Note: the PDK is modified. The flow below ran on ASAP7 with modified .lib files, in which the cells' delays, pin capacitances and power were randomly rescaled. The results are therefore not those of the original ASAP7. The other PDK files (.lef, .gds, wire RC) are unchanged.

===== config.mk =====
export PLATFORM = asap7
export DESIGN_NAME = hazard_controller_flat
export DESIGN_NICKNAME = d
export VERILOG_FILES = /design/src/rtl/pipe_pkg.sv /design/src/rtl/hazard_controller_if.sv /design/src/rtl/fwd_select.sv /design/src/rtl/hazard_controller.sv /design/src/flat_wrapper.sv
export SDC_FILE = /design/constraint.sdc
export NUM_CORES = 1
export LEC_CHECK = 0
export BC_NLDM_LIB_FILES = /design/modified/asap7sc7p5t_AO_RVT_FF_nldm_211120.lib /design/modified/asap7sc7p5t_INVBUF_RVT_FF_nldm_220122.lib /design/modified/asap7sc7p5t_OA_RVT_FF_nldm_211120.lib /design/modified/asap7sc7p5t_SIMPLE_RVT_FF_nldm_211120.lib /design/modified/asap7sc7p5t_SEQ_RVT_FF_nldm_220123.lib
export BUFFER_PORTS_ARGS = -buffer_cell BUFx2_ASAP7_75t_R
export CELL_PAD_IN_SITES_DETAIL_PLACEMENT = 1
export CELL_PAD_IN_SITES_GLOBAL_PLACEMENT = 1
export CORE_MARGIN = 1
export CORE_UTILIZATION = 46
export CORNER = BC
export CTS_BUF_LIST = BUFx8_ASAP7_75t_R BUFx16f_ASAP7_75t_R
export DETAILED_ROUTE_END_ITERATION = 7
export PLACE_DENSITY_LB_ADDON = 0.15
export REMOVE_ABC_BUFFERS = 1
export SLEW_MARGIN = 20
export SYNTH_ARGS = -nofsm -noshare
export SYNTH_HDL_FRONTEND = slang
export SYNTH_SLANG_ARGS = --single-unit
export TNS_END_PERCENT = 1

===== constraint.sdc =====
# times in ps, capacitances in fF
create_clock -name clk -period 270 [get_ports clk]
set_input_delay 54 -clock clk [delete_from_list [all_inputs] [get_ports clk]]
set_output_delay 54 -clock clk [all_outputs]
set_load 0.5 [all_outputs]

===== src/rtl/pipe_pkg.sv =====
// Shared pipeline types for the hazard controller: stage bookkeeping entries and
// operand-forward select encodings.
package pipe_pkg;

  localparam int unsigned PIPE_REG_W = 5;

  localparam logic [1:0] FWD_RF  = 2'd0;
  localparam logic [1:0] FWD_EX  = 2'd1;
  localparam logic [1:0] FWD_MEM = 2'd2;
  localparam logic [1:0] FWD_WB  = 2'd3;

  typedef struct packed {
    logic                  vld;
    logic [PIPE_REG_W-1:0] rd;
    logic                  wr;
    logic                  ld;
  } stage_entry_t;

  // Register 0 is hardwired, so when r0_zero is set it never produces a hazard.
  function automatic logic stage_match(stage_entry_t e, logic [PIPE_REG_W-1:0] r,
                                       logic r0_zero);
    return e.vld & e.wr & (e.rd == r) & ~(r0_zero & (r == '0));
  endfunction

endpackage


===== src/rtl/hazard_controller_if.sv =====
// Decode-side hazard bus: decode operand/destination info in, sequencing controls,
// forwarding selects and counters out.
interface hazard_controller_if #(
  parameter int unsigned REG_W = 5,
  parameter int unsigned CNT_W = 16
);
  logic [REG_W-1:0] RaD;
  logic [REG_W-1:0] RbD;
  logic             UseAD;
  logic             UseBD;
  logic [REG_W-1:0] RwD;
  logic             RegWrD;
  logic             LoadD;
  logic             JumpD;
  logic             BranchTakenE;
  logic             IdValid;
  logic             PcHold;
  logic             IrHold;
  logic             BubbleE;
  logic             FlushIF;
  logic             FlushID;
  logic [1:0]       FwdA;
  logic [1:0]       FwdB;
  logic [CNT_W-1:0] StallCnt;
  logic [CNT_W-1:0] FlushCnt;

  modport master (
    output RaD, RbD, UseAD, UseBD, RwD, RegWrD, LoadD, JumpD, BranchTakenE,
    input  IdValid, PcHold, IrHold, BubbleE, FlushIF, FlushID, FwdA, FwdB, StallCnt, FlushCnt
  );

  modport slave (
    input  RaD, RbD, UseAD, UseBD, RwD, RegWrD, LoadD, JumpD, BranchTakenE,
    output IdValid, PcHold, IrHold, BubbleE, FlushIF, FlushID, FwdA, FwdB, StallCnt, FlushCnt
  );
endinterface


===== src/rtl/fwd_select.sv =====
// Priority forward select for one decode source: youngest in-flight writer wins.
module fwd_select
  import pipe_pkg::*;
#(
  parameter bit R0_ZERO = 1'b1
) (
  input  logic [PIPE_REG_W-1:0] src_i,
  input  logic                  use_i,
  input  stage_entry_t          ex_i,
  input  stage_entry_t          mem_i,
  input  stage_entry_t          wb_i,
  output logic [1:0]            sel_o
);

  always_comb begin
    sel_o = FWD_RF;
    if (use_i) begin
      if (stage_match(ex_i, src_i, R0_ZERO)) begin
        sel_o = FWD_EX;
      end else if (stage_match(mem_i, src_i, R0_ZERO)) begin
        sel_o = FWD_MEM;
      end else if (stage_match(wb_i, src_i, R0_ZERO)) begin
        sel_o = FWD_WB;
      end
    end
  end

endmodule


===== src/rtl/hazard_controller.sv =====
// 5-stage pipeline hazard controller: load-use stall, control-transfer flush,
// decode forwarding selects and saturating stall/flush counters.
module hazard_controller
  import pipe_pkg::*;
#(
  parameter int unsigned REG_W   = PIPE_REG_W,
  parameter int unsigned CNT_W   = 16,
  parameter bit          R0_ZERO = 1'b1
) (
  input logic               clk,
  input logic               rst_n,
  hazard_controller_if.slave bus
);

  logic         id_vld_q, id_vld_d;
  stage_entry_t ex_q, ex_d, mem_q, wb_q;
  logic [CNT_W-1:0] stall_cnt_q, stall_cnt_d;
  logic [CNT_W-1:0] flush_cnt_q, flush_cnt_d;

  logic       load_use, stall, flush_if, flush_id, bubble;
  logic [1:0] fwd_a_raw, fwd_b_raw;

  fwd_select #(.R0_ZERO(R0_ZERO)) u_fwd_a (
    .src_i (bus.RaD),
    .use_i (bus.UseAD),
    .ex_i  (ex_q),
    .mem_i (mem_q),
    .wb_i  (wb_q),
    .sel_o (fwd_a_raw)
  );

  fwd_select #(.R0_ZERO(R0_ZERO)) u_fwd_b (
    .src_i (bus.RbD),
    .use_i (bus.UseBD),
    .ex_i  (ex_q),
    .mem_i (mem_q),
    .wb_i  (wb_q),
    .sel_o (fwd_b_raw)
  );

  // A taken branch kills the dependent instruction, so it overrides the stall.
  always_comb begin
    load_use = id_vld_q & ex_q.ld &
               ((bus.UseAD & stage_match(ex_q, bus.RaD, R0_ZERO)) |
                (bus.UseBD & stage_match(ex_q, bus.RbD, R0_ZERO)));
    stall    = load_use & ~bus.BranchTakenE;
    flush_id = bus.BranchTakenE;
    flush_if = bus.BranchTakenE | (id_vld_q & bus.JumpD & ~stall);
    bubble   = stall | flush_id;
  end

  always_comb begin
    ex_d = '0;
    if (!bubble) begin
      ex_d.vld = id_vld_q;
      ex_d.rd  = bus.RwD;
      ex_d.wr  = bus.RegWrD;
      ex_d.ld  = bus.LoadD;
    end

    if (stall) begin
      id_vld_d = id_vld_q;
    end else if (flush_if) begin
      id_vld_d = 1'b0;
    end else begin
      id_vld_d = 1'b1;
    end

    stall_cnt_d = stall_cnt_q;
    if (stall && !(&stall_cnt_q)) begin
      stall_cnt_d = stall_cnt_q + CNT_W'(1);
    end
    flush_cnt_d = flush_cnt_q;
    if (flush_if && !(&flush_cnt_q)) begin
      flush_cnt_d = flush_cnt_q + CNT_W'(1);
    end
  end

  always_ff @(posedge clk or negedge rst_n) begin
    if (!rst_n) begin
      id_vld_q    <= 1'b0;
      ex_q        <= '0;
      mem_q       <= '0;
      wb_q        <= '0;
      stall_cnt_q <= '0;
      flush_cnt_q <= '0;
    end else begin
      id_vld_q    <= id_vld_d;
      ex_q        <= ex_d;
      mem_q       <= ex_q;
      wb_q        <= mem_q;
      stall_cnt_q <= stall_cnt_d;
      flush_cnt_q <= flush_cnt_d;
    end
  end

  // Every output is held low while reset is asserted, even if inputs are active.
  always_comb begin
    bus.IdValid  = rst_n & id_vld_q;
    bus.PcHold   = rst_n & stall;
    bus.IrHold   = rst_n & stall;
    bus.BubbleE  = rst_n & bubble;
    bus.FlushIF  = rst_n & flush_if;
    bus.FlushID  = rst_n & flush_id;
    bus.FwdA     = (rst_n & id_vld_q & ~stall) ? fwd_a_raw : FWD_RF;
    bus.FwdB     = (rst_n & id_vld_q & ~stall) ? fwd_b_raw : FWD_RF;
    bus.StallCnt = rst_n ? stall_cnt_q : '0;
    bus.FlushCnt = rst_n ? flush_cnt_q : '0;
  end

endmodule


===== src/flat_wrapper.sv =====
// flat-port wrapper written by rule: the top's interface ports become plain ports
module hazard_controller_flat import pipe_pkg::*;
#(
  parameter int unsigned REG_W   = PIPE_REG_W,
  parameter int unsigned CNT_W   = 16,
  parameter bit          R0_ZERO = 1'b1
)
  (clk, rst_n, bus_RaD, bus_RbD, bus_UseAD, bus_UseBD, bus_RwD, bus_RegWrD, bus_LoadD, bus_JumpD, bus_BranchTakenE, bus_IdValid, bus_PcHold, bus_IrHold, bus_BubbleE, bus_FlushIF, bus_FlushID, bus_FwdA, bus_FwdB, bus_StallCnt, bus_FlushCnt);
  hazard_controller_if #(.REG_W(REG_W), .CNT_W(CNT_W)) bus_i ();
  input logic clk;
  input logic rst_n;
  input wire logic [$bits(bus_i.RaD)-1:0] bus_RaD;
  input wire logic [$bits(bus_i.RbD)-1:0] bus_RbD;
  input wire logic [$bits(bus_i.UseAD)-1:0] bus_UseAD;
  input wire logic [$bits(bus_i.UseBD)-1:0] bus_UseBD;
  input wire logic [$bits(bus_i.RwD)-1:0] bus_RwD;
  input wire logic [$bits(bus_i.RegWrD)-1:0] bus_RegWrD;
  input wire logic [$bits(bus_i.LoadD)-1:0] bus_LoadD;
  input wire logic [$bits(bus_i.JumpD)-1:0] bus_JumpD;
  input wire logic [$bits(bus_i.BranchTakenE)-1:0] bus_BranchTakenE;
  output wire logic [$bits(bus_i.IdValid)-1:0] bus_IdValid;
  output wire logic [$bits(bus_i.PcHold)-1:0] bus_PcHold;
  output wire logic [$bits(bus_i.IrHold)-1:0] bus_IrHold;
  output wire logic [$bits(bus_i.BubbleE)-1:0] bus_BubbleE;
  output wire logic [$bits(bus_i.FlushIF)-1:0] bus_FlushIF;
  output wire logic [$bits(bus_i.FlushID)-1:0] bus_FlushID;
  output wire logic [$bits(bus_i.FwdA)-1:0] bus_FwdA;
  output wire logic [$bits(bus_i.FwdB)-1:0] bus_FwdB;
  output wire logic [$bits(bus_i.StallCnt)-1:0] bus_StallCnt;
  output wire logic [$bits(bus_i.FlushCnt)-1:0] bus_FlushCnt;
  assign bus_i.RaD = bus_RaD;
  assign bus_i.RbD = bus_RbD;
  assign bus_i.UseAD = bus_UseAD;
  assign bus_i.UseBD = bus_UseBD;
  assign bus_i.RwD = bus_RwD;
  assign bus_i.RegWrD = bus_RegWrD;
  assign bus_i.LoadD = bus_LoadD;
  assign bus_i.JumpD = bus_JumpD;
  assign bus_i.BranchTakenE = bus_BranchTakenE;
  assign bus_IdValid = bus_i.IdValid;
  assign bus_PcHold = bus_i.PcHold;
  assign bus_IrHold = bus_i.IrHold;
  assign bus_BubbleE = bus_i.BubbleE;
  assign bus_FlushIF = bus_i.FlushIF;
  assign bus_FlushID = bus_i.FlushID;
  assign bus_FwdA = bus_i.FwdA;
  assign bus_FwdB = bus_i.FwdB;
  assign bus_StallCnt = bus_i.StallCnt;
  assign bus_FlushCnt = bus_i.FlushCnt;
  hazard_controller #(.REG_W(REG_W), .CNT_W(CNT_W), .R0_ZERO(R0_ZERO)) u_core (.clk(clk), .rst_n(rst_n), .bus(bus_i));
endmodule

===== asap7_excerpts/config.mk =====
# Excerpt of asap7/config.mk
# The design's config.mk overrides what is set with ?=.
export DONT_USE_CELLS          = *x1p*_ASAP7* *xp*_ASAP7*
export DONT_USE_CELLS          += SDF* ICG*
export MIN_ROUTING_LAYER       ?= M2
export MIN_CLK_ROUTING_LAYER   ?= M4
export MAX_ROUTING_LAYER       ?= M7

===== asap7_excerpts/tech.lef =====
# Excerpt of asap7/lef/asap7_tech_1x_201209.lef
LAYER M2
  TYPE ROUTING ;
  DIRECTION HORIZONTAL ;
  WIDTH 0.018 ;
  PITCH 0.045 0.036 ;
END M2
LAYER M3
  TYPE ROUTING ;
  DIRECTION VERTICAL ;
  PITCH 0.036 ;
  WIDTH 0.018 ;
END M3
LAYER M4
  TYPE ROUTING ;
  DIRECTION HORIZONTAL ;
  PITCH 0.048 ;
  WIDTH 0.024 ;
END M4
LAYER M5
  TYPE ROUTING ;
  DIRECTION VERTICAL ;
  PITCH 0.048 ;
  WIDTH 0.024 ;
END M5
LAYER M6
  TYPE ROUTING ;
  DIRECTION HORIZONTAL ;
  PITCH 0.064 ;
  WIDTH 0.032 ;
END M6
LAYER M7
  TYPE ROUTING ;
  DIRECTION VERTICAL ;
  PITCH 0.064 ;
  WIDTH 0.032 ;
  TYPE ROUTING ;
  DIRECTION VERTICAL ;
END M7
# Excerpt of asap7/lef/asap7sc7p5t_28_R_1x_220121a.lef
SITE asap7sc7p5t
  CLASS CORE ;
  SIZE 0.054 BY 0.270 ;
END asap7sc7p5t

===== asap7_excerpts/setRC.tcl =====
# Excerpt of asap7/setRC.tcl
# kohm/um and fF/um, for estimates until the routed wires are extracted.
set_layer_rc -layer M2 -resistance 4.62311E-02 -capacitance 1.84542E-01
set_layer_rc -layer M3 -resistance 3.63251E-02 -capacitance 1.53955E-01
set_layer_rc -layer M4 -resistance 2.03083E-02 -capacitance 1.89434E-01
set_layer_rc -layer M5 -resistance 1.93005E-02 -capacitance 1.71593E-01
set_layer_rc -layer M6 -resistance 1.18619E-02 -capacitance 1.76146E-01
set_layer_rc -layer M7 -resistance 1.25311E-02 -capacitance 1.47030E-01
set_wire_rc -signal -resistance 3.23151E-02 -capacitance 1.73323E-01
set_wire_rc -clock -resistance 5.13971E-02 -capacitance 1.44549E-01

===== asap7_excerpts/modified/cells.lib =====
/* modified .lib (not the original values) */
/* Excerpt of the modified library that the flow read. It holds, for a selection of cell families,
   the type with the most total area after synthesis of run 1. It also covers part of the worst
   setup path after synthesis of run 1. Delay tables are given for some arcs of that path, cut to
   the rows and columns near its slews and loads. Where several tables fit an arc's edges, the
   slowest sets its delay; tables that set no delay on this path are left out. Further tables are
   examples, with their first few index points only. Units and nominal conditions, the same in each
   file, are given once. Other cells, attributes and tables are omitted. */
/* /design/modified/asap7sc7p5t_AO_RVT_FF_nldm_211120.lib (modified) */
library (asap7sc7p5t_AO_RVT_FF_nldm_211120) {
  delay_model : table_lookup;
  capacitive_load_unit (1,ff);
  leakage_power_unit : "1pW";
  time_unit : "1ps";
  voltage_unit : "1V";
  nom_voltage : 0.77;
  lu_table_template (delay_template_7x7_x1) {
    variable_1 : input_net_transition;
    variable_2 : total_output_net_capacitance;
  }
  cell (AOI221x1_ASAP7_75t_R) {
    area : 0.20412;
    leakage_power () {
      value : 47.1255;
    }
    pin (Y) {
      direction : output;
      function : "(!A1 * !B1 * !C) + (!A1 * !B2 * !C) + (!A2 * !B1 * !C) + (!A2 * !B2 * !C)";
      timing () {
        related_pin : "C";
        timing_sense : negative_unate;
        timing_type : combinational;
        when : "(A1 * !A2 * B1 * !B2)";
        cell_fall (delay_template_7x7_x1) {
          index_1 ("10, 20, 40");
          index_2 ("0.72, 1.44, 2.88");
          values ( \
            "8.34493, 10.7954, 15.6137", \
            "10.5624, 13.5646, 18.3949", \
            "13.7333, 17.501, 23.6103" \
          );
        }
      }
    }
    pin (A1) {
      direction : input;
      capacitance : 0.83907;
      rise_capacitance : 0.824398;
      fall_capacitance : 0.83907;
    }
    pin (A2) {
      direction : input;
      capacitance : 0.79955;
      rise_capacitance : 0.790967;
      fall_capacitance : 0.79955;
    }
    pin (B1) {
      direction : input;
      capacitance : 0.84113;
      rise_capacitance : 0.827723;
      fall_capacitance : 0.84113;
    }
    pin (B2) {
      direction : input;
      capacitance : 0.80599;
      rise_capacitance : 0.798035;
      fall_capacitance : 0.80599;
    }
    pin (C) {
      direction : input;
      capacitance : 0.819873;
      rise_capacitance : 0.819873;
      fall_capacitance : 0.818863;
    }
  }
}
/* /design/modified/asap7sc7p5t_INVBUF_RVT_FF_nldm_220122.lib (modified) */
library (asap7sc7p5t_INVBUF_RVT_FF_nldm_211120) {
  lu_table_template (delay_template_7x7_x1) {
    variable_1 : input_net_transition;
    variable_2 : total_output_net_capacitance;
  }
  cell (BUFx2_ASAP7_75t_R) {
    area : 0.0729;
    leakage_power () {
      value : 40.0102;
    }
    pin (Y) {
      direction : output;
      function : "A";
      timing () {
        related_pin : "A";
        timing_sense : positive_unate;
        timing_type : combinational;
        cell_rise (delay_template_7x7_x1) {
          index_1 ("5, 10");
          index_2 ("1.44, 2.88");
          values ( \
            "15.9129, 18.7808", \
            "17.825, 20.6856" \
          );
        }
      }
    }
    pin (A) {
      direction : input;
      capacitance : 0.525108;
      rise_capacitance : 0.525108;
      fall_capacitance : 0.524802;
    }
  }
  cell (INVx1_ASAP7_75t_R) {
    area : 0.04374;
    leakage_power () {
      value : 19.2436;
    }
    pin (Y) {
      direction : output;
      function : "!A";
      timing () {
        related_pin : "A";
        timing_sense : negative_unate;
        timing_type : combinational;
        cell_rise (delay_template_7x7_x1) {
          index_1 ("5, 10");
          index_2 ("0.72, 1.44, 2.88");
          values ( \
            "4.99362, 6.89237, 10.6104", \
            "6.41468, 8.50924, 12.2106" \
          );
        }
      }
    }
    pin (A) {
      direction : input;
      capacitance : 0.724739;
      rise_capacitance : 0.724699;
      fall_capacitance : 0.724739;
    }
  }
}
/* /design/modified/asap7sc7p5t_OA_RVT_FF_nldm_211120.lib (modified) */
library (asap7sc7p5t_OA_RVT_FF_nldm_211120) {
  lu_table_template (delay_template_7x7_x1) {
    variable_1 : input_net_transition;
    variable_2 : total_output_net_capacitance;
  }
  cell (OAI21x1_ASAP7_75t_R) {
    area : 0.11664;
    leakage_power () {
      value : 75.0912;
    }
    pin (Y) {
      direction : output;
      function : "(!A1 * !A2) + (!B)";
      timing () {
        related_pin : "A2";
        timing_sense : negative_unate;
        timing_type : combinational;
        cell_fall (delay_template_7x7_x1) {
          index_1 ("5, 10, 20, 40");
          index_2 ("1.44, 2.88, 5.76, 11.52");
          values ( \
            "7.39653, 10.2196, 15.8023, 26.9339", \
            "8.36419, 11.2022, 16.8093, 27.9312", \
            "9.84957, 12.9651, 18.7783, 29.9071", \
            "12.0066, 15.6933, 22.1421, 33.9052" \
          );
        }
      }
    }
    pin (A1) {
      direction : input;
      capacitance : 1.32595;
      rise_capacitance : 1.32595;
      fall_capacitance : 1.31066;
    }
    pin (A2) {
      direction : input;
      capacitance : 1.15444;
      rise_capacitance : 1.15304;
      fall_capacitance : 1.15444;
    }
    pin (B) {
      direction : input;
      capacitance : 1.47541;
      rise_capacitance : 1.47475;
      fall_capacitance : 1.47541;
    }
  }
}
/* /design/modified/asap7sc7p5t_SIMPLE_RVT_FF_nldm_211120.lib (modified) */
library (asap7sc7p5t_SIMPLE_RVT_FF_nldm_250407) {
  lu_table_template (delay_template_7x7) {
    variable_1 : input_net_transition;
    variable_2 : total_output_net_capacitance;
  }
  power_lut_template (power_template_7x7) {
    variable_1 : input_transition_time;
    variable_2 : total_output_net_capacitance;
  }
  cell (AND2x2_ASAP7_75t_R) {
    area : 0.08748;
    cell_leakage_power : 63.9726;
    leakage_power () {
      value : 63.9726;
    }
    pin (Y) {
      direction : output;
      function : "(A * B)";
      timing () {
        related_pin : "A";
        timing_sense : positive_unate;
        timing_type : combinational;
        cell_fall (delay_template_7x7) {
          index_1 ("10, 20, 40");
          index_2 ("2.88, 5.76");
          values ( \
            "22.3079, 26.8772", \
            "26.267, 30.8412", \
            "32.6519, 37.3258" \
          );
        }
      }
      internal_power () {
        related_pin : "B";
        rise_power (power_template_7x7) {
          index_1 ("5, 10");
          index_2 ("1.44, 2.88");
          values ( \
            "0.617897, 0.638531", \
            "0.608554, 0.62659" \
          );
        }
      }
    }
    pin (A) {
      direction : input;
      capacitance : 0.605114;
      rise_capacitance : 0.605114;
      fall_capacitance : 0.593033;
    }
    pin (B) {
      direction : input;
      capacitance : 0.617402;
      rise_capacitance : 0.616469;
      fall_capacitance : 0.617402;
    }
  }
  cell (AND3x1_ASAP7_75t_R) {
    area : 0.08748;
    pin (Y) {
      direction : output;
      function : "(A * B * C)";
      timing () {
        related_pin : "B";
        timing_sense : positive_unate;
        timing_type : combinational;
        cell_rise (delay_template_7x7) {
          index_1 ("20, 40");
          index_2 ("0.72, 1.44, 2.88, 5.76");
          values ( \
            "23.2994, 26.4069, 31.7171, 41.2359", \
            "26.5126, 29.7041, 35.1356, 44.8599" \
          );
        }
      }
    }
    pin (A) {
      direction : input;
      capacitance : 0.699055;
      rise_capacitance : 0.698092;
      fall_capacitance : 0.699055;
    }
    pin (B) {
      direction : input;
      capacitance : 0.655318;
      rise_capacitance : 0.655318;
      fall_capacitance : 0.643365;
    }
    pin (C) {
      direction : input;
      capacitance : 0.690596;
      rise_capacitance : 0.690596;
      fall_capacitance : 0.677821;
    }
  }
  cell (AND4x1_ASAP7_75t_R) {
    area : 0.10206;
    pin (Y) {
      direction : output;
      function : "(A * B * C * D)";
      timing () {
        related_pin : "D";
        timing_sense : positive_unate;
        timing_type : combinational;
        cell_rise (delay_template_7x7) {
          index_1 ("5, 10");
          index_2 ("1.44, 2.88");
          values ( \
            "29.0691, 34.8312", \
            "29.7762, 35.531" \
          );
        }
      }
    }
    pin (A) {
      direction : input;
      capacitance : 0.703621;
      rise_capacitance : 0.702335;
      fall_capacitance : 0.703621;
    }
    pin (B) {
      direction : input;
      capacitance : 0.656829;
      rise_capacitance : 0.656829;
      fall_capacitance : 0.645548;
    }
    pin (C) {
      direction : input;
      capacitance : 0.654959;
      rise_capacitance : 0.654959;
      fall_capacitance : 0.642676;
    }
    pin (D) {
      direction : input;
      capacitance : 0.67416;
      rise_capacitance : 0.67416;
      fall_capacitance : 0.661097;
    }
  }
  cell (NAND2x1_ASAP7_75t_R) {
    area : 0.08748;
    cell_leakage_power : 56.9578;
    leakage_power () {
      value : 56.9578;
    }
    pin (Y) {
      direction : output;
      function : "(!A) + (!B)";
      timing () {
        related_pin : "B";
        timing_sense : negative_unate;
        timing_type : combinational;
        cell_rise (delay_template_7x7) {
          index_1 ("10, 20");
          index_2 ("0.72, 1.44, 2.88");
          values ( \
            "8.74033, 11.1064, 15.557", \
            "11.2517, 14.3808, 19.3366" \
          );
        }
      }
    }
    pin (A) {
      direction : input;
      capacitance : 1.19767;
      rise_capacitance : 1.19767;
      fall_capacitance : 1.16029;
    }
    pin (B) {
      direction : input;
      capacitance : 1.19941;
      rise_capacitance : 1.19762;
      fall_capacitance : 1.19941;
    }
  }
  cell (NOR3x2_ASAP7_75t_R) {
    area : 0.2916;
    cell_leakage_power : 86.3062;
    leakage_power () {
      value : 86.3062;
    }
    pin (Y) {
      direction : output;
      function : "(!A * !B * !C)";
      timing () {
        related_pin : "A";
        timing_sense : negative_unate;
        timing_type : combinational;
        cell_rise (delay_template_7x7) {
          index_1 ("5, 10, 20");
          index_2 ("1.44, 2.88, 5.76");
          values ( \
            "7.24057, 9.42995, 13.6106", \
            "8.68871, 10.8881, 15.088", \
            "10.5156, 13.4024, 18.1744" \
          );
        }
      }
    }
    pin (A) {
      direction : input;
      capacitance : 2.4944;
      rise_capacitance : 2.4944;
      fall_capacitance : 2.48536;
    }
    pin (B) {
      direction : input;
      capacitance : 2.43848;
      rise_capacitance : 2.35321;
      fall_capacitance : 2.43848;
    }
    pin (C) {
      direction : input;
      capacitance : 2.26342;
      rise_capacitance : 2.17143;
      fall_capacitance : 2.26342;
    }
  }
  cell (OR4x1_ASAP7_75t_R) {
    area : 0.10206;
    cell_leakage_power : 58.7295;
    leakage_power () {
      value : 58.7295;
    }
    pin (Y) {
      direction : output;
      function : "(A) + (B) + (C) + (D)";
      timing () {
        related_pin : "A";
        timing_sense : positive_unate;
        timing_type : combinational;
        cell_rise (delay_template_7x7) {
          index_1 ("5, 10");
          index_2 ("0.72, 1.44");
          values ( \
            "7.45113, 8.98959", \
            "8.51577, 10.0561" \
          );
        }
      }
    }
    pin (A) {
      direction : input;
      capacitance : 0.571529;
      rise_capacitance : 0.571529;
      fall_capacitance : 0.570181;
    }
    pin (B) {
      direction : input;
      capacitance : 0.533871;
      rise_capacitance : 0.523865;
      fall_capacitance : 0.533871;
    }
    pin (C) {
      direction : input;
      capacitance : 0.532731;
      rise_capacitance : 0.521709;
      fall_capacitance : 0.532731;
    }
    pin (D) {
      direction : input;
      capacitance : 0.548485;
      rise_capacitance : 0.536503;
      fall_capacitance : 0.548485;
    }
  }
  cell (TIEHIx1_ASAP7_75t_R) {
    area : 0.04374;
    cell_leakage_power : 0.631338;
    leakage_power () {
      value : 0.631338;
    }
    pin (H) {
      direction : output;
      function : "1";
    }
  }
  cell (XNOR2x2_ASAP7_75t_R) {
    area : 0.16038;
    cell_leakage_power : 66.377;
    leakage_power () {
      value : 66.377;
    }
    pin (Y) {
      direction : output;
      function : "(A * B) + (!A * !B)";
      internal_power () {
        related_pin : "B";
        rise_power (power_template_7x7) {
          index_1 ("5, 10");
          index_2 ("1.44, 2.88, 5.76");
          values ( \
            "1.19157, 1.21038, 1.22634", \
            "1.18019, 1.19787, 1.2148" \
          );
        }
      }
    }
    pin (A) {
      direction : input;
      capacitance : 0.963194;
      rise_capacitance : 0.957489;
      fall_capacitance : 0.963194;
    }
    pin (B) {
      direction : input;
      capacitance : 0.902763;
      rise_capacitance : 0.902763;
      fall_capacitance : 0.817213;
    }
  }
  cell (XOR2x2_ASAP7_75t_R) {
    area : 0.16038;
    pin (Y) {
      direction : output;
      function : "(A * !B) + (!A * B)";
      timing () {
        related_pin : "A";
        timing_sense : non_unate;
        timing_type : combinational;
        cell_rise (delay_template_7x7) {
          index_1 ("5, 10");
          index_2 ("1.44, 2.88");
          values ( \
            "17.1338, 19.0513", \
            "18.2221, 20.1427" \
          );
        }
      }
    }
    pin (A) {
      direction : input;
      capacitance : 0.886285;
      rise_capacitance : 0.81766;
      fall_capacitance : 0.886285;
    }
    pin (B) {
      direction : input;
      capacitance : 0.962749;
      rise_capacitance : 0.962749;
      fall_capacitance : 0.956928;
    }
  }
}
/* /design/modified/asap7sc7p5t_SEQ_RVT_FF_nldm_220123.lib (modified) */
library (asap7sc7p5t_SEQ_RVT_FF_nldm_220123) {
  lu_table_template (delay_template_7x7) {
    variable_1 : input_net_transition;
    variable_2 : total_output_net_capacitance;
  }
  power_lut_template (passive_power_template_7x1) {
    variable_1 : input_transition_time;
  }
  cell (DFFASRHQNx1_ASAP7_75t_R) {
    area : 0.37908;
    leakage_power () {
      value : 116.309;
    }
    pin (QN) {
      direction : output;
      function : "IQN";
      timing () {
        related_pin : "CLK";
        timing_sense : non_unate;
        timing_type : rising_edge;
        cell_rise (delay_template_7x7) {
          index_1 ("5, 10");
          index_2 ("0.72, 1.44");
          values ( \
            "38.4217, 42.0948", \
            "39.9974, 43.681" \
          );
        }
      }
    }
    pin (CLK) {
      direction : input;
      capacitance : 0.618877;
      rise_capacitance : 0.618877;
      fall_capacitance : 0.618638;
      internal_power () {
        when : "(!D * !RESETN * !SETN * !QN)";
        rise_power (passive_power_template_7x1) {
          index_1 ("5, 10");
          values ( \
            "0.291015, 0.286804" \
          );
        }
      }
    }
    pin (D) {
      direction : input;
      capacitance : 0.766818;
      rise_capacitance : 0.766818;
      fall_capacitance : 0.763229;
    }
    pin (RESETN) {
      direction : input;
      capacitance : 0.987578;
      rise_capacitance : 0.987578;
      fall_capacitance : 0.984373;
    }
    pin (SETN) {
      direction : input;
      capacitance : 1.43229;
      rise_capacitance : 1.4294;
      fall_capacitance : 1.43229;
    }
    ff (IQN,IQNN) {
      clear : "!SETN";
      clocked_on : "CLK";
      next_state : "!D";
      preset : "!RESETN";
    }
  }
}

# results with the modified .lib
# Word level (Yosys, flattened, before mapping)
# Index checks and enable logic that the tools add are counted.
[classes]
n_reduce_logical = 8
eq_ne = 6
bitwise_logic = 35
muxes = 14
addsub = 2
[op_table]
columns = ["cell", "count"]
rows = [
  ["16-bit by 1-bit adder with 16-bit output (second input constant)", 2],
  ["16-bit two-way mux", 2],
  ["16-bit AND reduction", 2],
  ["5-bit == test", 6],
  ["1-bit bitwise AND", 28],
  ["2-bit two-way mux", 10],
  ["5-bit zero test", 2],
  ["8-bit two-way mux", 1],
  ["1-bit NOT", 4],
  ["1-bit OR", 3],
  ["1-bit logical AND", 2],
  ["1-bit zero test", 2],
  ["1-bit two-way mux", 1],
]
[totals]
regBits = 55
out_inout_bits = 42

# Logic depth before layout (Yosys ltp)
# Gate-level depths: netlist of run 1.
[depth]
word_depth = 11
mapped_depth = 9
depth_no_buf = 7

# Modules after synthesis
# A second synthesis of run 1 with hierarchy kept.
[hier_totals]
hier_cells = 372
hier_area_um2 = 51.876
[modules_own_cells]
columns = ["module", "area_per_inst_um2", "n_inst", "cells_each"]
rows = [
  ["hazard_controller", 44.236, 1, 302],
  ["fwd_select", 3.820, 2, 35],
]

# Least setup slack after synthesis of run 1
# OpenSTA, ideal clock, no wires.
[synth_path]
kind = "input-to-output"
from = "in bus_RbD[2]"
to = "out bus_FwdA[1]"
arrival_ps = 194.8
path_stages = 7
path_slack_ps = 21.2
path_cell_list = "XOR2x2 -> AND4x1 -> AND3x1 -> OAI21x1 -> AND2x2 -> NAND2x1 -> AOI221x1"
[synth_between]
elab_chain_cells = 10
[synth_rtl]
columns = ["item", "line", "text"]
rows = [
  ["from (decl)", "flat_wrapper.sv:13", "input wire logic [$bits(bus_i.RbD)-1:0] bus_RbD;"],
  ["5-bit == test or 5-bit zero test (tied branches)", "pipe_pkg.sv:22", "return e.vld & e.wr & (e.rd == r) & ~(r0_zero & (r == '0));"],
  ["1-bit bitwise AND or 1-bit NOT (tied branches)", "pipe_pkg.sv:22", ""],
  ["1-bit bitwise AND (*)", "pipe_pkg.sv:22", ""],
  ["1-bit bitwise AND (*)", "hazard_controller.sv:45", "(bus.UseBD & stage_match(ex_q, bus.RbD, R0_ZERO)));"],
  ["1-bit OR (*)", "hazard_controller.sv:44", "((bus.UseAD & stage_match(ex_q, bus.RaD, R0_ZERO)) |"],
  ["1-bit bitwise AND (*)", "hazard_controller.sv:43", "load_use = id_vld_q & ex_q.ld &"],
  ["1-bit bitwise AND (*)", "hazard_controller.sv:46", "stall = load_use & ~bus.BranchTakenE;"],
  ["1-bit NOT (*)", "hazard_controller.sv:105", "bus.FwdA = (rst_n & id_vld_q & ~stall) ? fwd_a_raw : FWD_RF;"],
  ["1-bit bitwise AND (*)", "hazard_controller.sv:105", ""],
  ["2-bit two-way mux (*)", "hazard_controller.sv:105", ""],
  ["to (decl)", "flat_wrapper.sv:27", "output wire logic [$bits(bus_i.FwdA)-1:0] bus_FwdA;"],
]
# Every way passes the cells marked *; elsewhere a longest branch is shown, timed or not.

# Worst setup path after layout of run 1
[layout_path]
from = "reg u_core.ex_q[3] (netlist bit)"
to = "out bus_FlushIF"
[layout_between]
elab_chain_cells = 11
[layout_rtl]
columns = ["item", "line", "text"]
rows = [
  ["from (decl)", "hazard_controller.sv:16", "stage_entry_t ex_q, ex_d, mem_q, wb_q;"],
  ["from (signal assigned)", "hazard_controller.sv:82", "ex_q <= '0;"],
  ["from (signal assigned)", "hazard_controller.sv:89", "ex_q <= ex_d;"],
  ["5-bit == test", "pipe_pkg.sv:22", ""],
  ["1-bit bitwise AND (2 in series)", "pipe_pkg.sv:22", ""],
  ["1-bit bitwise AND, on equally long branches", "hazard_controller.sv:44, hazard_controller.sv:45", ""],
  ["1-bit OR (*)", "hazard_controller.sv:44", ""],
  ["1-bit bitwise AND (*)", "hazard_controller.sv:43", ""],
  ["1-bit bitwise AND (*)", "hazard_controller.sv:46", ""],
  ["1-bit NOT (*)", "hazard_controller.sv:48", "flush_if = bus.BranchTakenE | (id_vld_q & bus.JumpD & ~stall);"],
  ["1-bit bitwise AND (*)", "hazard_controller.sv:48", ""],
  ["1-bit OR (*)", "hazard_controller.sv:48", ""],
  ["1-bit bitwise AND (*)", "hazard_controller.sv:103", "bus.FlushIF = rst_n & flush_if;"],
  ["to (decl)", "flat_wrapper.sv:25", "output wire logic [$bits(bus_i.FlushIF)-1:0] bus_FlushIF;"],
]
# Marks and branches as above.

# The excerpt's cells in the synthesized netlist of run 1
[synth_cells_by_type]
columns = ["cell", "count", "area_um2"]
rows = [
  ["DFFASRHQNx1", 55, 20.849],
  ["AND2x2", 52, 4.549],
  ["XNOR2x2", 22, 3.528],
  ["XOR2x2", 16, 2.566],
  ["INVx1", 50, 2.187],
  ["OR4x1", 13, 1.327],
  ["NAND2x1", 12, 1.050],
  ["OAI21x1", 9, 1.050],
  ["AND4x1", 9, 0.919],
  ["NOR3x2", 2, 0.583],
  ["AND3x1", 6, 0.525],
  ["AOI221x1", 2, 0.408],
  ["BUFx2", 5, 0.364],
  ["TIEHIx1", 1, 0.044],
  ["other types (18)", 59, 6.692],
  ["total", 313, 46.641],
]

# Cell delays on the worst setup path before layout of run 1
# OpenSTA, ideal clock, no wires.
[synth_launch]
kind = "input-to-output"
input_arrival_ps = 54.0
[synth_arcs]
columns = ["cell", "pins", "edges", "in_slew_ps", "load_cap_fF", "arc_delay_ps", "out_arrival_ps"]
rows = [
  ["XOR2x2", "A to Y", "fall to rise", 0.0, 0.67, 15.0, 69.0],
  ["AND4x1", "D to Y", "rise to rise", 5.1, 2.01, 31.4, 100.4],
  ["AND3x1", "B to Y", "rise to rise", 21.5, 1.85, 28.2, 128.6],
  ["OAI21x1", "A2 to Y", "rise to fall", 18.8, 5.21, 17.4, 146.0],
  ["AND2x2", "A to Y", "fall to fall", 28.9, 3.69, 30.4, 176.4],
  ["NAND2x1", "B to Y", "fall to rise", 15.6, 0.82, 10.5, 186.9],
  ["AOI221x1", "C to Y", "rise to fall", 11.5, 0.50, 7.9, 194.8],
]
[synth_capture]
arrival_ps = 194.8
t_required_ps = 216.0
path_slack_ps = 21.2

# results with the modified .lib
==> results by group, run 1 <==
Synth
  – Mapped Area: roughly 47 sq um
  – Post-Syn Instances: 313
  – Synth top area share: 44.7%
  – Dominant synthesized flop cell: DFFASRHQNx1
  – Distinct cells, synth: 32
  – Top post-synthesis cells by area: DFFASRHQNx1 45%, AND2x2 9.8%, XNOR2x2 7.6%
  – Synthesized area per cell: approximately 0.15 sq um
  – Yosys warning count: 1
  – #FFs+latches synth: 55
  – Post-synth ARST share: 100%
  – Register area share after synthesis: approximately 45%
  – Cell taking the most area after synthesis: DFFASRHQNx1

Placed design
  – Placer congestion estimate: approximately 0.53
  – Placed cell count: 522
  – Post-DP HPWL: around 730 um
  – Area post-placement: 57.6 sq um
  – PortBufs: 64

Clock network
  – TritonCTS clock tree: done
  – Clk root buf: BUFx8
  – Hold Buf Count CTS: 0
  – Clk buf depth: 2
  – CTS buffer count: 5
  – H-tree depth: 2
  – Clock latency on the worst-skew pair: ~49 ps
  – TritonCTS Sinks: 55
  – CTS clock-pin slew for the worst setup and hold paths: 20 ps

Layout
  – Most common cell after layout, fill and taps aside: BUFx2
  – Design Area, Final: 59.9 sq um
  – Post-layout nets: slightly below 500
  – Post-route insts no fill: roughly 540
  – Area Growth Syn to Fin: 28.4%
  – Commonest non-fill, non-tap cells in the layout: 58 x BUFx2, 55 x DFFASRHQNx1, 55 x TIEHIx1
  – Core Util, Final: 61.7%
  – # diodes: 0
  – Share of layout cells above drive strength 1: a little under half

Critical path
  – Setup crit start kind: flop
  – Crit end category: output pin
  – Reg2Reg Capture Point: u_core.flush_cnt_q[8]$_DFFE_PN0P_
  – R2R Setup Slk: -13 ps
  – Worst-path maximum fanout: 5
  – RR Startpoint: u_core.ex_q[3]$_DFF_PN0_
  – Req. time, crit path: about 220 ps
  – Crit Path Category: flop to output pin
  – Arr. time, crit path: 269 ps
  – R2R depth: 11

Power
  – Reg power frac: between 40% and 50%
  – Psw: roughly 0.25 mW
  – Max VDD drop: about 4.3 mV
  – Power share of the clock group: 28.7%
  – Comb power frac: between 30% and 40%
  – Power Density: roughly 11,000 nW/um^2
  – Pleak: 21.1 nW
  – Int Power: about 0.43 mW
  – Sw Share: 36.6%
  – Total power: a little under 0.7 mW

Timing
  – Final Cycle Share: 120%
  – Final slew viol count: 0
  – RSZ-0062 raised after global routing: yes
  – Worst setup margin: -53.3 ps
  – Final hold vios: 0
  – Maximum clock frequency: 3090 MHz
  – Setup Skew: 3.69 ps
  – Tmin final: around 320 ps
  – Slew @ Worst Pin: approximately 73 ps
  – Hold WS: around 22 ps
  – Final setup vio count: 18
  – Relative slew slack: between 70 and 80%

Detailed routing
  – Drt pass-1 iters: 3
  – Drt wl/cell: roughly 1.7 um
  – Vias per inst: about 5.8
  – ANT nets after route: 0
  – Via Count: 3,119
  – DRC viols: 0
  – First DRT Iteration DRCs: 36
  – Final wirelength: 885 um

Floorplanning
  – I/O pin count: 65
  – Row count: 36
  – Die area: 146 sq um
  – Initial cell density of the core: between 40% and 50%
  – Core area: around 100 sq um
  – Chip Height: about 12 um
  – Die X: about 12 um

Min path
  – Type of the tightest min-delay check: primary input to flop
  – Hold path cells: 2
  – Hold Crit Start: bus_RegWrD
  – Worst hold endpoint: u_core.ex_q[1]$_DFF_PN0_

GRT
  – Total track usage: between 7 and 8%
  – Grt peak-use layer: M3
  – Pin count of the biggest net entering global routing: 44
  – M4 Use GR: 1.76%
  – GR Util M3: between 10% and 20%
  – Vias in the first global route: between 3,000 and 4,000
  – First-pass GRT wire length: approximately 1500 um
  – M2 usage: between 15 and 20%
  – GR Overflow Total: 0

Job
  – Max Cap Viol: 0

Status
  – Failing checks: negative setup slack
  – Status: finished with violations
==> metrics by stage <==
step	worst slack, ps	TNS [ps]
floorplan	21.2	0
global placement	-14.9	-156
detailed placement	-15.8	-185
CTS	-51.0	-357
global route	-60.5	-558
finish	-53.3	-421
==> worst max-delay path, stage by stage (launching register included) <==
cell and delay (ps):
DFFASRHQNx1 60, NAND2x1 19, AND4x1 31, AND3x2 29
OAI21x1 12, BUFx3 21, AO21x1 15, AND2x2 17
BUFx3 15
==> final cells by class <==
| type | instances | area, sq um |
|---|---|---|
| well taps | 72 | 2.10 |
| tie cells | 55 | 2.41 |
| multi-input cells | 199 | 23.0 |
| flip-flops and latches | 55 | 20.8 |
| inverters | 50 | 2.19 |
| clock buffers | 6 | 1.20 |
| repair buffers | 96 | 7.79 |
| clock inverters | 2 | 0.379 |
| fillers | 756 | 37.2 |
==> power by group through the flow <==
| stage | logic [mW] | registers (mW) | clock network (mW) |
|---|---|---|---|
| 2_1_floorplan | 0.148 | 0.283 | 0 |
| 3_3_place_gp | 0.206 | 0.283 | 0 |
| 3_5_place_dp | 0.209 | 0.284 | 0 |
| 4_1_cts | 0.211 | 0.277 | 0.199 |
| 5_1_grt | 0.221 | 0.279 | 0.208 |
| 6_report | 0.210 | 0.277 | 0.196 |
==> worst max path at each step <==
stage	start	endpoint	slack, ps	cells after the start
6_report	u_core.ex_q[3]$_DFF_PN0_	bus_FlushIF	-53	8
5_1_grt	u_core.ex_q[3]$_DFF_PN0_	bus_FlushIF	-61	8
4_1_cts	u_core.ex_q[3]$_DFF_PN0_	bus_FwdA[1]	-51	8
3_5_place_dp	bus_RbD[3]	bus_FwdB[1]	-16	9
3_3_place_gp	bus_RbD[3]	bus_FlushIF	-15	9
2_1_floorplan	bus_RbD[2]	bus_FwdA[1]	21	7
==> logic make-up (layout without fill, tap and decap cells) <==
kind of cell           after synthesis  count (layout)  share of synthesized area [%]
AO/OA/AOI/OAI                       22              22                           5.56
XOR/XNOR                            45              45                           15.7
buffers and inverters               58             154                           6.28
flip-flops                          55              55                           44.7
other                                1              55                         0.0938
AND/OR/NAND/NOR                    132             132                           27.7
==> metal layers <==
layer	wire length [um]	up-vias	share of wire, %
M7	0	-	0
M6	0	0	0
M2	328	1725	37
M1	-	1225	-
M5	39	0	4.4
M4	46	41	5.2
M3	470	128	53
==> flip-flops by register name, indices dropped and copies added, names as in the netlist <==
register and count:
u_core.ex_q 8, u_core.flush_cnt_q 16, u_core.mem_q 7, u_core.wb_q 7
u_core.id_vld_q 1, u_core.stall_cnt_q 16
==> synth_stat cells, types with 3 or more instances <==
master        n
NAND2x1      12
AND2x2       52
OR5x1         7
OR3x1         9
INVx1        50
OR4x1        13
OA21x2        3
AND2x4        3
XOR2x2       16
XNOR2x1       7
AND4x1        9
XNOR2x2      22
OR2x2         7
OR3x2         3
NOR2x1        6
DFFASRHQNx1  55
OAI21x1       9
AND3x1        6
BUFx2         5
AO21x1        3
==> timing repair <==
item	4_1_cts	5_1_grt
pin swaps	3	15
resized for setup	5	7
setup endpoints to repair	9	18
setup buffers	1	4
endpoints found under the hold margin	0	0
cloned	0	0
(Power assumes the default switching activity.)
==> run 2, diff against run 1 <==
--- a/config.mk
+++ b/config.mk
@@ -5,6 +5,7 @@
 export SDC_FILE = /design/constraint.sdc
 export NUM_CORES = 1
 export LEC_CHECK = 0
+export ABC_AREA = 1
 export BC_NLDM_LIB_FILES = /design/modified/asap7sc7p5t_AO_RVT_FF_nldm_211120.lib /design/modified/asap7sc7p5t_INVBUF_RVT_FF_nldm_220122.lib /design/modified/asap7sc7p5t_OA_RVT_FF_nldm_211120.lib /design/modified/asap7sc7p5t_SIMPLE_RVT_FF_nldm_211120.lib /design/modified/asap7sc7p5t_SEQ_RVT_FF_nldm_220123.lib
 export BUFFER_PORTS_ARGS = -buffer_cell BUFx2_ASAP7_75t_R
 export CELL_PAD_IN_SITES_DETAIL_PLACEMENT = 1
# results with the modified .lib
==> run 2 against run 1 <==
Effect of this change: the run still ends with negative setup slack unresolved; clock skew down 0.73 ps; setup slack better by 33 ps; first-iteration DRC count up 56%; critical path depth unchanged; register-to-register slack better by 17 ps; maximum frequency up 11%; total power up 23%; utilization down 5.6 points; die area up 14%; sequential cell count unchanged; non-clock buffer count down 14; critical path type unchanged; largest power group unchanged.
==> results by group, run 2 <==
Timing
  – Final Cycle Share: 108%
  – Hold WS: ~20 ps
  – Final slew viol count: 0
  – Final setup TNS: -98.4 ps
  – Slew @ Worst Pin: between 100 and 150 ps
  – Relative slew slack: between 60% and 70%
  – Worst setup margin: -20.7 ps
  – RSZ-0062 raised after global routing: yes
  – Maximum clock frequency: ~3400 MHz
  – Final setup vio count: 8
  – Setup Skew: about 3 ps
  – Final hold vios: 0
  – Tmin final: roughly 290 ps

Layout
  – # diodes: 0
  – Area occupied by multi-input gates: approximately 29 sq um
  – Seq. cell area: 20.8 sq um
  – Share of layout cells above drive strength 1: approximately 31%
  – Area Growth Syn to Fin: 20.3%
  – Filler cells: between 800 and 900
  – Most common cell after layout, fill and taps aside: INVx1
  – Post-route insts no fill: approximately 620
  – Largest registers: u_core.flush_cnt_q (16), u_core.stall_cnt_q (16), u_core.ex_q (8)
  – Design Area, Final: 65.7 sq um
  – Commonest non-fill, non-tap cells in the layout: 71 x INVx1, 58 x BUFx2, 57 x NOR2x1
  – Post-layout nets: 557

Synth
  – Post-Syn Instances: around 410
  – Register area share after synthesis: a little under two fifths
  – Top post-synthesis cells by area: DFFASRHQNx1 38%, AOI21x1 12%, NOR2x1 9.1%
  – Distinct cells, synth: 33
  – Commonest cells in the netlist: 71 x INVx1, 57 x NOR2x1, 56 x AOI21x1, 55 x DFFASRHQNx1, 27 x XOR2x2
  – Synth top area share: 38.2%
  – Dominant synthesized flop cell: DFFASRHQNx1
  – Post-synth ARST share: between 90% and 100%
  – Mapped Area: between 50 and 60 sq um
  – Yosys warning count: 1
  – Cell taking the most area after synthesis: DFFASRHQNx1
  – Synthesized area per cell: ~0.13 sq um
  – #FFs+latches synth: 55
  – Most common cell in the netlist: INVx1

Critical path
  – Slowest cell on crit path: DFFASRHQNx1
  – Worst-path maximum fanout: 7
  – Max stage delay on crit path: just over 60 ps
  – Setup crit start kind: flop
  – Req. time, crit path: roughly 220 ps
  – Sequence of cells on the critical path: INVx2 > OAI21x1 > OR3x1 > OR3x1 > AOI21x1 > BUFx3 > AO21x1 > BUFx3
  – RR Startpoint: u_core.ex_q[4]$_DFF_PN0_
  – Crit Path Category: flop to output pin
  – R2R Setup Slk: 4 ps
  – Reg2Reg Capture Point: u_core.flush_cnt_q[11]$_DFFE_PN0P_
  – Crit end category: output pin
  – Critical Path Start: u_core.ex_q[6]$_DFF_PN0_
  – CP endpoint: bus_BubbleE
  – R2R depth: 11
  – Arr. time, crit path: 237 ps

Power
  – Pleak: 23.1 nW
  – Total power: 0.843 mW
  – Int Power: between 0.4 and 0.5 mW
  – Power Density: ~13,000 nW/um^2
  – Max VDD drop: 6.71 mV
  – Power share of the clock group: 22.6%
  – Sw Share: around 40%
  – Reg power frac: between 30% and 40%
  – Psw: 0.347 mW
  – Comb power frac: a little under two fifths

Detailed routing
  – Vias per inst: 6.04
  – M2 wire length: between 400 and 500 um
  – Drt wl/cell: around 1.7 um
  – Final wirelength: 1070 um
  – Drt pass-1 iters: 4
  – Via Count: about 3,700
  – DRC viols: 0
  – Routed wl M4: slightly below 70 um
  – M3 Routed Length: 543 um
  – First DRT Iteration DRCs: 56
  – ANT nets after route: 0

GRT
  – Pin count of the biggest net entering global routing: 37
  – Vias in the first global route: 3,783
  – M2 usage: approximately 18%
  – GR Overflow Total: 0
  – Total track usage: 8.15%
  – Grt peak-use layer: M2
  – M4 Use GR: 2.19%
  – First-pass GRT wire length: approximately 1800 um
  – GR Util M3: between 10% and 20%

Placed design
  – PortBufs: 64
  – Placer congestion estimate: roughly 0.53
  – Post-DP HPWL: 855 um
  – Placed cell count: between 600 and 700
  – Area post-placement: 63.8 sq um

Clock network
  – Clk buf depth: 2
  – CTS clock-pin slew for the worst setup and hold paths: about 19 ps
  – Clock latency on the worst-skew pair: between 40 and 50 ps
  – CTS buffer count: 5
  – TritonCTS clock tree: done
  – H-tree depth: 2
  – Clk root buf: BUFx8
  – TritonCTS Sinks: 55

Floorplanning
  – Die area: about 170 sq um
  – Core area: approximately 120 sq um
  – Row count: 40
  – Initial cell density of the core: between 40% and 50%
  – Chip Height: 12.9 um
  – I/O pin count: 65
  – Die X: between 10 and 15 um

Job
  – Max Cap Viol: 0

Min path
  – Hold path cells: 2
  – Type of the tightest min-delay check: primary input to flop

Status
  – Status: finished with violations
  – Failing checks: negative setup slack
run 2: cell count changes in the layout (fill, tap and decap cells not counted), sizes merged, moves of 4 or more:
cell   before  now
AND2       55   13
AND4        9    0
AO21        4   10
AOI21       2   56
BUF       102   88
INV        51   80
NAND2      12   21
NOR2        7   59
OR3        12    8
XNOR2      29   14
XOR2       16   27
run 2: area by class of cell:
cell class	count	share of cell area [%]
tie	55	3.66
clock buffer	6	1.82
tap	80	3.55
multi-input combinational	257	43.8
timing repair buffer	82	9.89
sequential	55	31.7
clock inverter	2	0.200
inverter	78	5.35
run 2: kinds of logic after synthesis:
kind of cell | Yosys count | share of synthesized area (%)
XOR/XNOR | 41 | 12.0
AND/OR/NAND/NOR | 134 | 23.4
other | 1 | 0.0800
flip-flops | 55 | 38.2
AO/OA/AOI/OAI | 82 | 17.3
buffers and inverters | 92 | 9.07
run 2: metal layers:
layer,up-vias,part of all wire (%)
M5,0,2.8
M2,2066,40
M1,1467,-
M7,-,0
M6,0,0
M3,145,51
M4,38,6.5
run 2: power groups by stage:
stage | logic (mW) | clock network (mW) | registers (mW)
floorplan | 0.260 | 0 | 0.332
global placement | 0.314 | 0 | 0.341
detailed placement | 0.319 | 0 | 0.341
CTS | 0.321 | 0.194 | 0.335
global route | 0.338 | 0.203 | 0.339
finish | 0.318 | 0.191 | 0.334
run 2: what timing repair did:
item / 4_1_cts / 5_1_grt
resized for setup: 6 / 1
pin swaps: 9 / 1
endpoints found under the setup margin: 8 / 17
hold buffers: 0 / 0
setup buffers: 5 / 0
run 2: how the worst min path moves through the flow:
stage,startpoint,end,slack [ps]
after floorplan,u_core.mem_q[1]$_DFF_PN0_,u_core.wb_q[1]$_DFF_PN0_,35
final,bus_RwD[0],u_core.ex_q[2]$_DFF_PN0_,20
after global placement,u_core.mem_q[1]$_DFF_PN0_,u_core.wb_q[1]$_DFF_PN0_,35
after detailed placement,u_core.mem_q[1]$_DFF_PN0_,u_core.wb_q[1]$_DFF_PN0_,36
after global routing,bus_RwD[0],u_core.ex_q[2]$_DFF_PN0_,18
after CTS,bus_RwD[0],u_core.ex_q[2]$_DFF_PN0_,19
run 2: per-stage QoR:
| step | worst slack [ps] | utilization, % |
|---|---|---|
| 2_1_floorplan | -34.2 | - |
| 3_3_place_gp | 3.14 | 54.4 |
| 3_5_place_dp | -1.20 | 54.4 |
| 4_1_cts | -22.6 | 56.0 |
| 5_1_grt | -31.7 | 56.1 |
| 6_report | -20.7 | 56.1 |
run 2: worst max-delay path: cells and delay by family, from the launching register on:
kind                   cells  cell delay (ps)
AOI/OAI and AO/OA          3               38
buffers and inverters      3               52
DFF                        1               62
and+or+nand+nor            2               34
==> run 3, diff against run 2 <==
--- a/config.mk
+++ b/config.mk
@@ -11,7 +11,7 @@
 export CELL_PAD_IN_SITES_DETAIL_PLACEMENT = 1
 export CELL_PAD_IN_SITES_GLOBAL_PLACEMENT = 1
 export CORE_MARGIN = 1
-export CORE_UTILIZATION = 46
+export CORE_UTILIZATION = 31
 export CORNER = BC
 export CTS_BUF_LIST = BUFx8_ASAP7_75t_R BUFx16f_ASAP7_75t_R
 export DETAILED_ROUTE_END_ITERATION = 7
==> constraint.sdc (replaced) <==
# times in ps, capacitances in fF
create_clock -name clk -period 270 [get_ports clk]
set_input_delay 54 -clock clk [delete_from_list [all_inputs] [get_ports clk]]
set_output_delay 54 -clock clk [all_outputs]
set_load 5 [all_outputs]
# results with the modified .lib
==> run 3 against run 2 <==
Effect of this change: first-iteration DRC count down 39%; worst hold slack got worse by 2.0 ps; the run still ends with negative setup slack unresolved; wire length is 8.5% higher; clock power decreased by 7%; critical path type unchanged; die area is 40% higher; critical endpoint unchanged.
==> results by group, run 3 (synthesis gave the netlist of run 2 again) <==
Status
  – Status: finished with violations
  – Failing checks: negative setup slack

Critical path
  – RR Startpoint: u_core.ex_q[4]$_DFF_PN0_
  – Crit end category: output pin
  – Req. time, crit path: between 200 and 250 ps
  – Crit Path Category: flop to output pin
  – R2R depth: 11
  – R2R Setup Slk: between 6 and 7 ps
  – Reg2Reg Capture Point: u_core.stall_cnt_q[6]$_DFFE_PN0P_
  – Setup crit start kind: flop
  – Arr. time, crit path: ~240 ps
  – Worst-path maximum fanout: 6

Detailed routing
  – Via Count: between 3,000 and 4,000
  – First DRT Iteration DRCs: 34
  – Final wirelength: around 1200 um
  – Drt pass-1 iters: 3
  – Vias per inst: about 5.9
  – ANT nets after route: 0
  – DRC viols: 0
  – Drt wl/cell: around 1.8 um

Layout
  – # diodes: 0
  – Commonest non-fill, non-tap cells in the layout: 72 x INVx1, 57 x NOR2x1, 56 x AOI21x1, 56 x BUFx2
  – Largest registers: u_core.flush_cnt_q (16), u_core.stall_cnt_q (16), u_core.ex_q (8)
  – Filler cells: about 1,100
  – Share of layout cells above drive strength 1: 32.0%
  – Post-layout nets: between 500 and 600
  – Core Util, Final: between 30% and 40%
  – Post-route insts no fill: 640
  – Most common cell after layout, fill and taps aside: INVx1
  – Area Growth Syn to Fin: 22.8%

Clock network
  – Hold Buf Count CTS: 0
  – Clk root buf: BUFx8
  – TritonCTS clock tree: done
  – CTS buffer count: 5
  – CTS clock-pin slew for the worst setup and hold paths: between 20 and 25 ps
  – Clk buf depth: 2
  – H-tree depth: 2
  – Clock latency on the worst-skew pair: just under 50 ps
  – TritonCTS Sinks: 55

GRT
  – First-pass GRT wire length: 1830 um
  – Vias in the first global route: about 3,700
  – GR Overflow Total: 0
  – Pin count of the biggest net entering global routing: 35
  – Total track usage: about 6.2%

Min path
  – Worst hold endpoint: u_core.ex_q[4]$_DFF_PN0_
  – Hold Crit Start: bus_RwD[2]
  – Hold path cells: 2
  – Type of the tightest min-delay check: primary input to flop

Timing
  – Setup Skew: between 3 and 4 ps
  – Maximum clock frequency: roughly 3400 MHz
  – Relative slew slack: about three fifths
  – Final Cycle Share: 108%
  – Final setup vio count: 8
  – Final slew viol count: 0
  – Worst setup margin: -22.8 ps
  – Final hold vios: 0
  – RSZ-0062 raised after global routing: yes
  – Tmin final: slightly below 300 ps
  – Slew @ Worst Pin: approximately 130 ps

Placed design
  – Placer congestion estimate: ~0.55
  – Placed cell count: between 600 and 700
  – PortBufs: 64
  – Post-DP HPWL: roughly 920 um

Floorplanning
  – Chip Height: approximately 15 um
  – I/O pin count: 65
  – Row count: between 40 and 50
  – Die X: around 15 um
  – Core area: approximately 170 sq um
  – Initial cell density of the core: 31.9%
  – Die area: 233 sq um

Power
  – Power Density: ~13,000 nW/um^2
  – Pleak: between 20 and 25 nW
  – Max VDD drop: roughly 3.7 mV

Job
  – Max Cap Viol: 0
==> run 3: cell count changes in the layout (fill, tap and decap cells not counted) <==
| cell | before | now |
|---|---|---|
| BUFx6f | 3 | 9 |
| BUFx3 | 21 | 26 |
| BUFx2 | 58 | 56 |
| BUFx16f | 1 | 0 |
| INVx1 | 71 | 72 |
| INVx3 | 1 | 0 |
| INVx5 | 0 | 1 |
==> run 3: power by group <==
| group | switching (mW) | internal (mW) |
|---|---|---|
| clock | 0.121 | 0.0564 |
| combinational | 0.219 | 0.150 |
| sequential | 0.0591 | 0.275 |
==> run 3: how the worst max path moves through the flow <==
stage | cells after the start | to | slack, ps | from
CTS | 8 | bus_BubbleE | -24 | u_core.ex_q[4]$_DFF_PN0_
finish | 8 | bus_BubbleE | -23 | u_core.ex_q[4]$_DFF_PN0_
global route | 9 | bus_FlushIF | -30 | u_core.ex_q[4]$_DFF_PN0_
detailed placement | 10 | bus_BubbleE | -0.06 | bus_RaD[4]
global placement | 12 | bus_FwdA[0] | -1 | bus_RaD[2]
floorplan | 8 | bus_FlushIF | -48 | bus_RaD[2]
==> run 3: critical path, cell delays in order (launching register included) <==
cell and delay [ps]:
DFFASRHQNx1 52, XNOR2x2 20, OR2x2 12, OR3x1 15, OR3x1 16, AOI21x1 20, BUFx6f 22, AO21x1 14
BUFx6f 18
==> run 3: repair_timing <==
| item | 4_1_cts | 5_1_grt |
|---|---|---|
| pin swaps | 9 | 4 |
| resized for setup | 13 | 0 |
| setup endpoints to repair | 8 | 9 |
| setup buffers | 3 | 1 |
==> run 3: final cells by class <==
type,count,area (sq um),area share [%]
tap,96,2.80,4.17
tie,55,2.41,3.58
multi-input combinational,257,28.8,42.9
sequential,55,20.8,31.1
inverter,78,3.51,5.24
timing repair buffer,91,7.67,11.4
clock buffer,5,0.875,1.30
clock inverter,3,0.204,0.304
==> run 3: per-layer routing <==
layer | track usage [%] | routed length (um) | up-vias
M7 | 0 | 0 | -
M4 | 1.91 | 66 | 37
M2 | 14.4 | 498 | 2123
M6 | 0 | 0 | 0
M1 | - | - | 1485
M5 | 2.06 | 50 | 0
M3 | 12.1 | 543 | 135
==> run 3: per-stage QoR <==
step	worst slack (ps)	hold slack, ps	setup TNS, ps	power [mW]	cell area [sq um]
finish	-22.8	18.4	-138	0.880	67.1
global route	-30.4	16.4	-202	0.919	67.1
CTS	-23.8	17.5	-150	0.890	67.0
detailed placement	-0.0645	35.3	-0.0645	0.712	65.3
global placement	-1.04	35.4	-1.04	0.707	65.3
floorplan	-47.6	34.6	-184	0.639	55.6
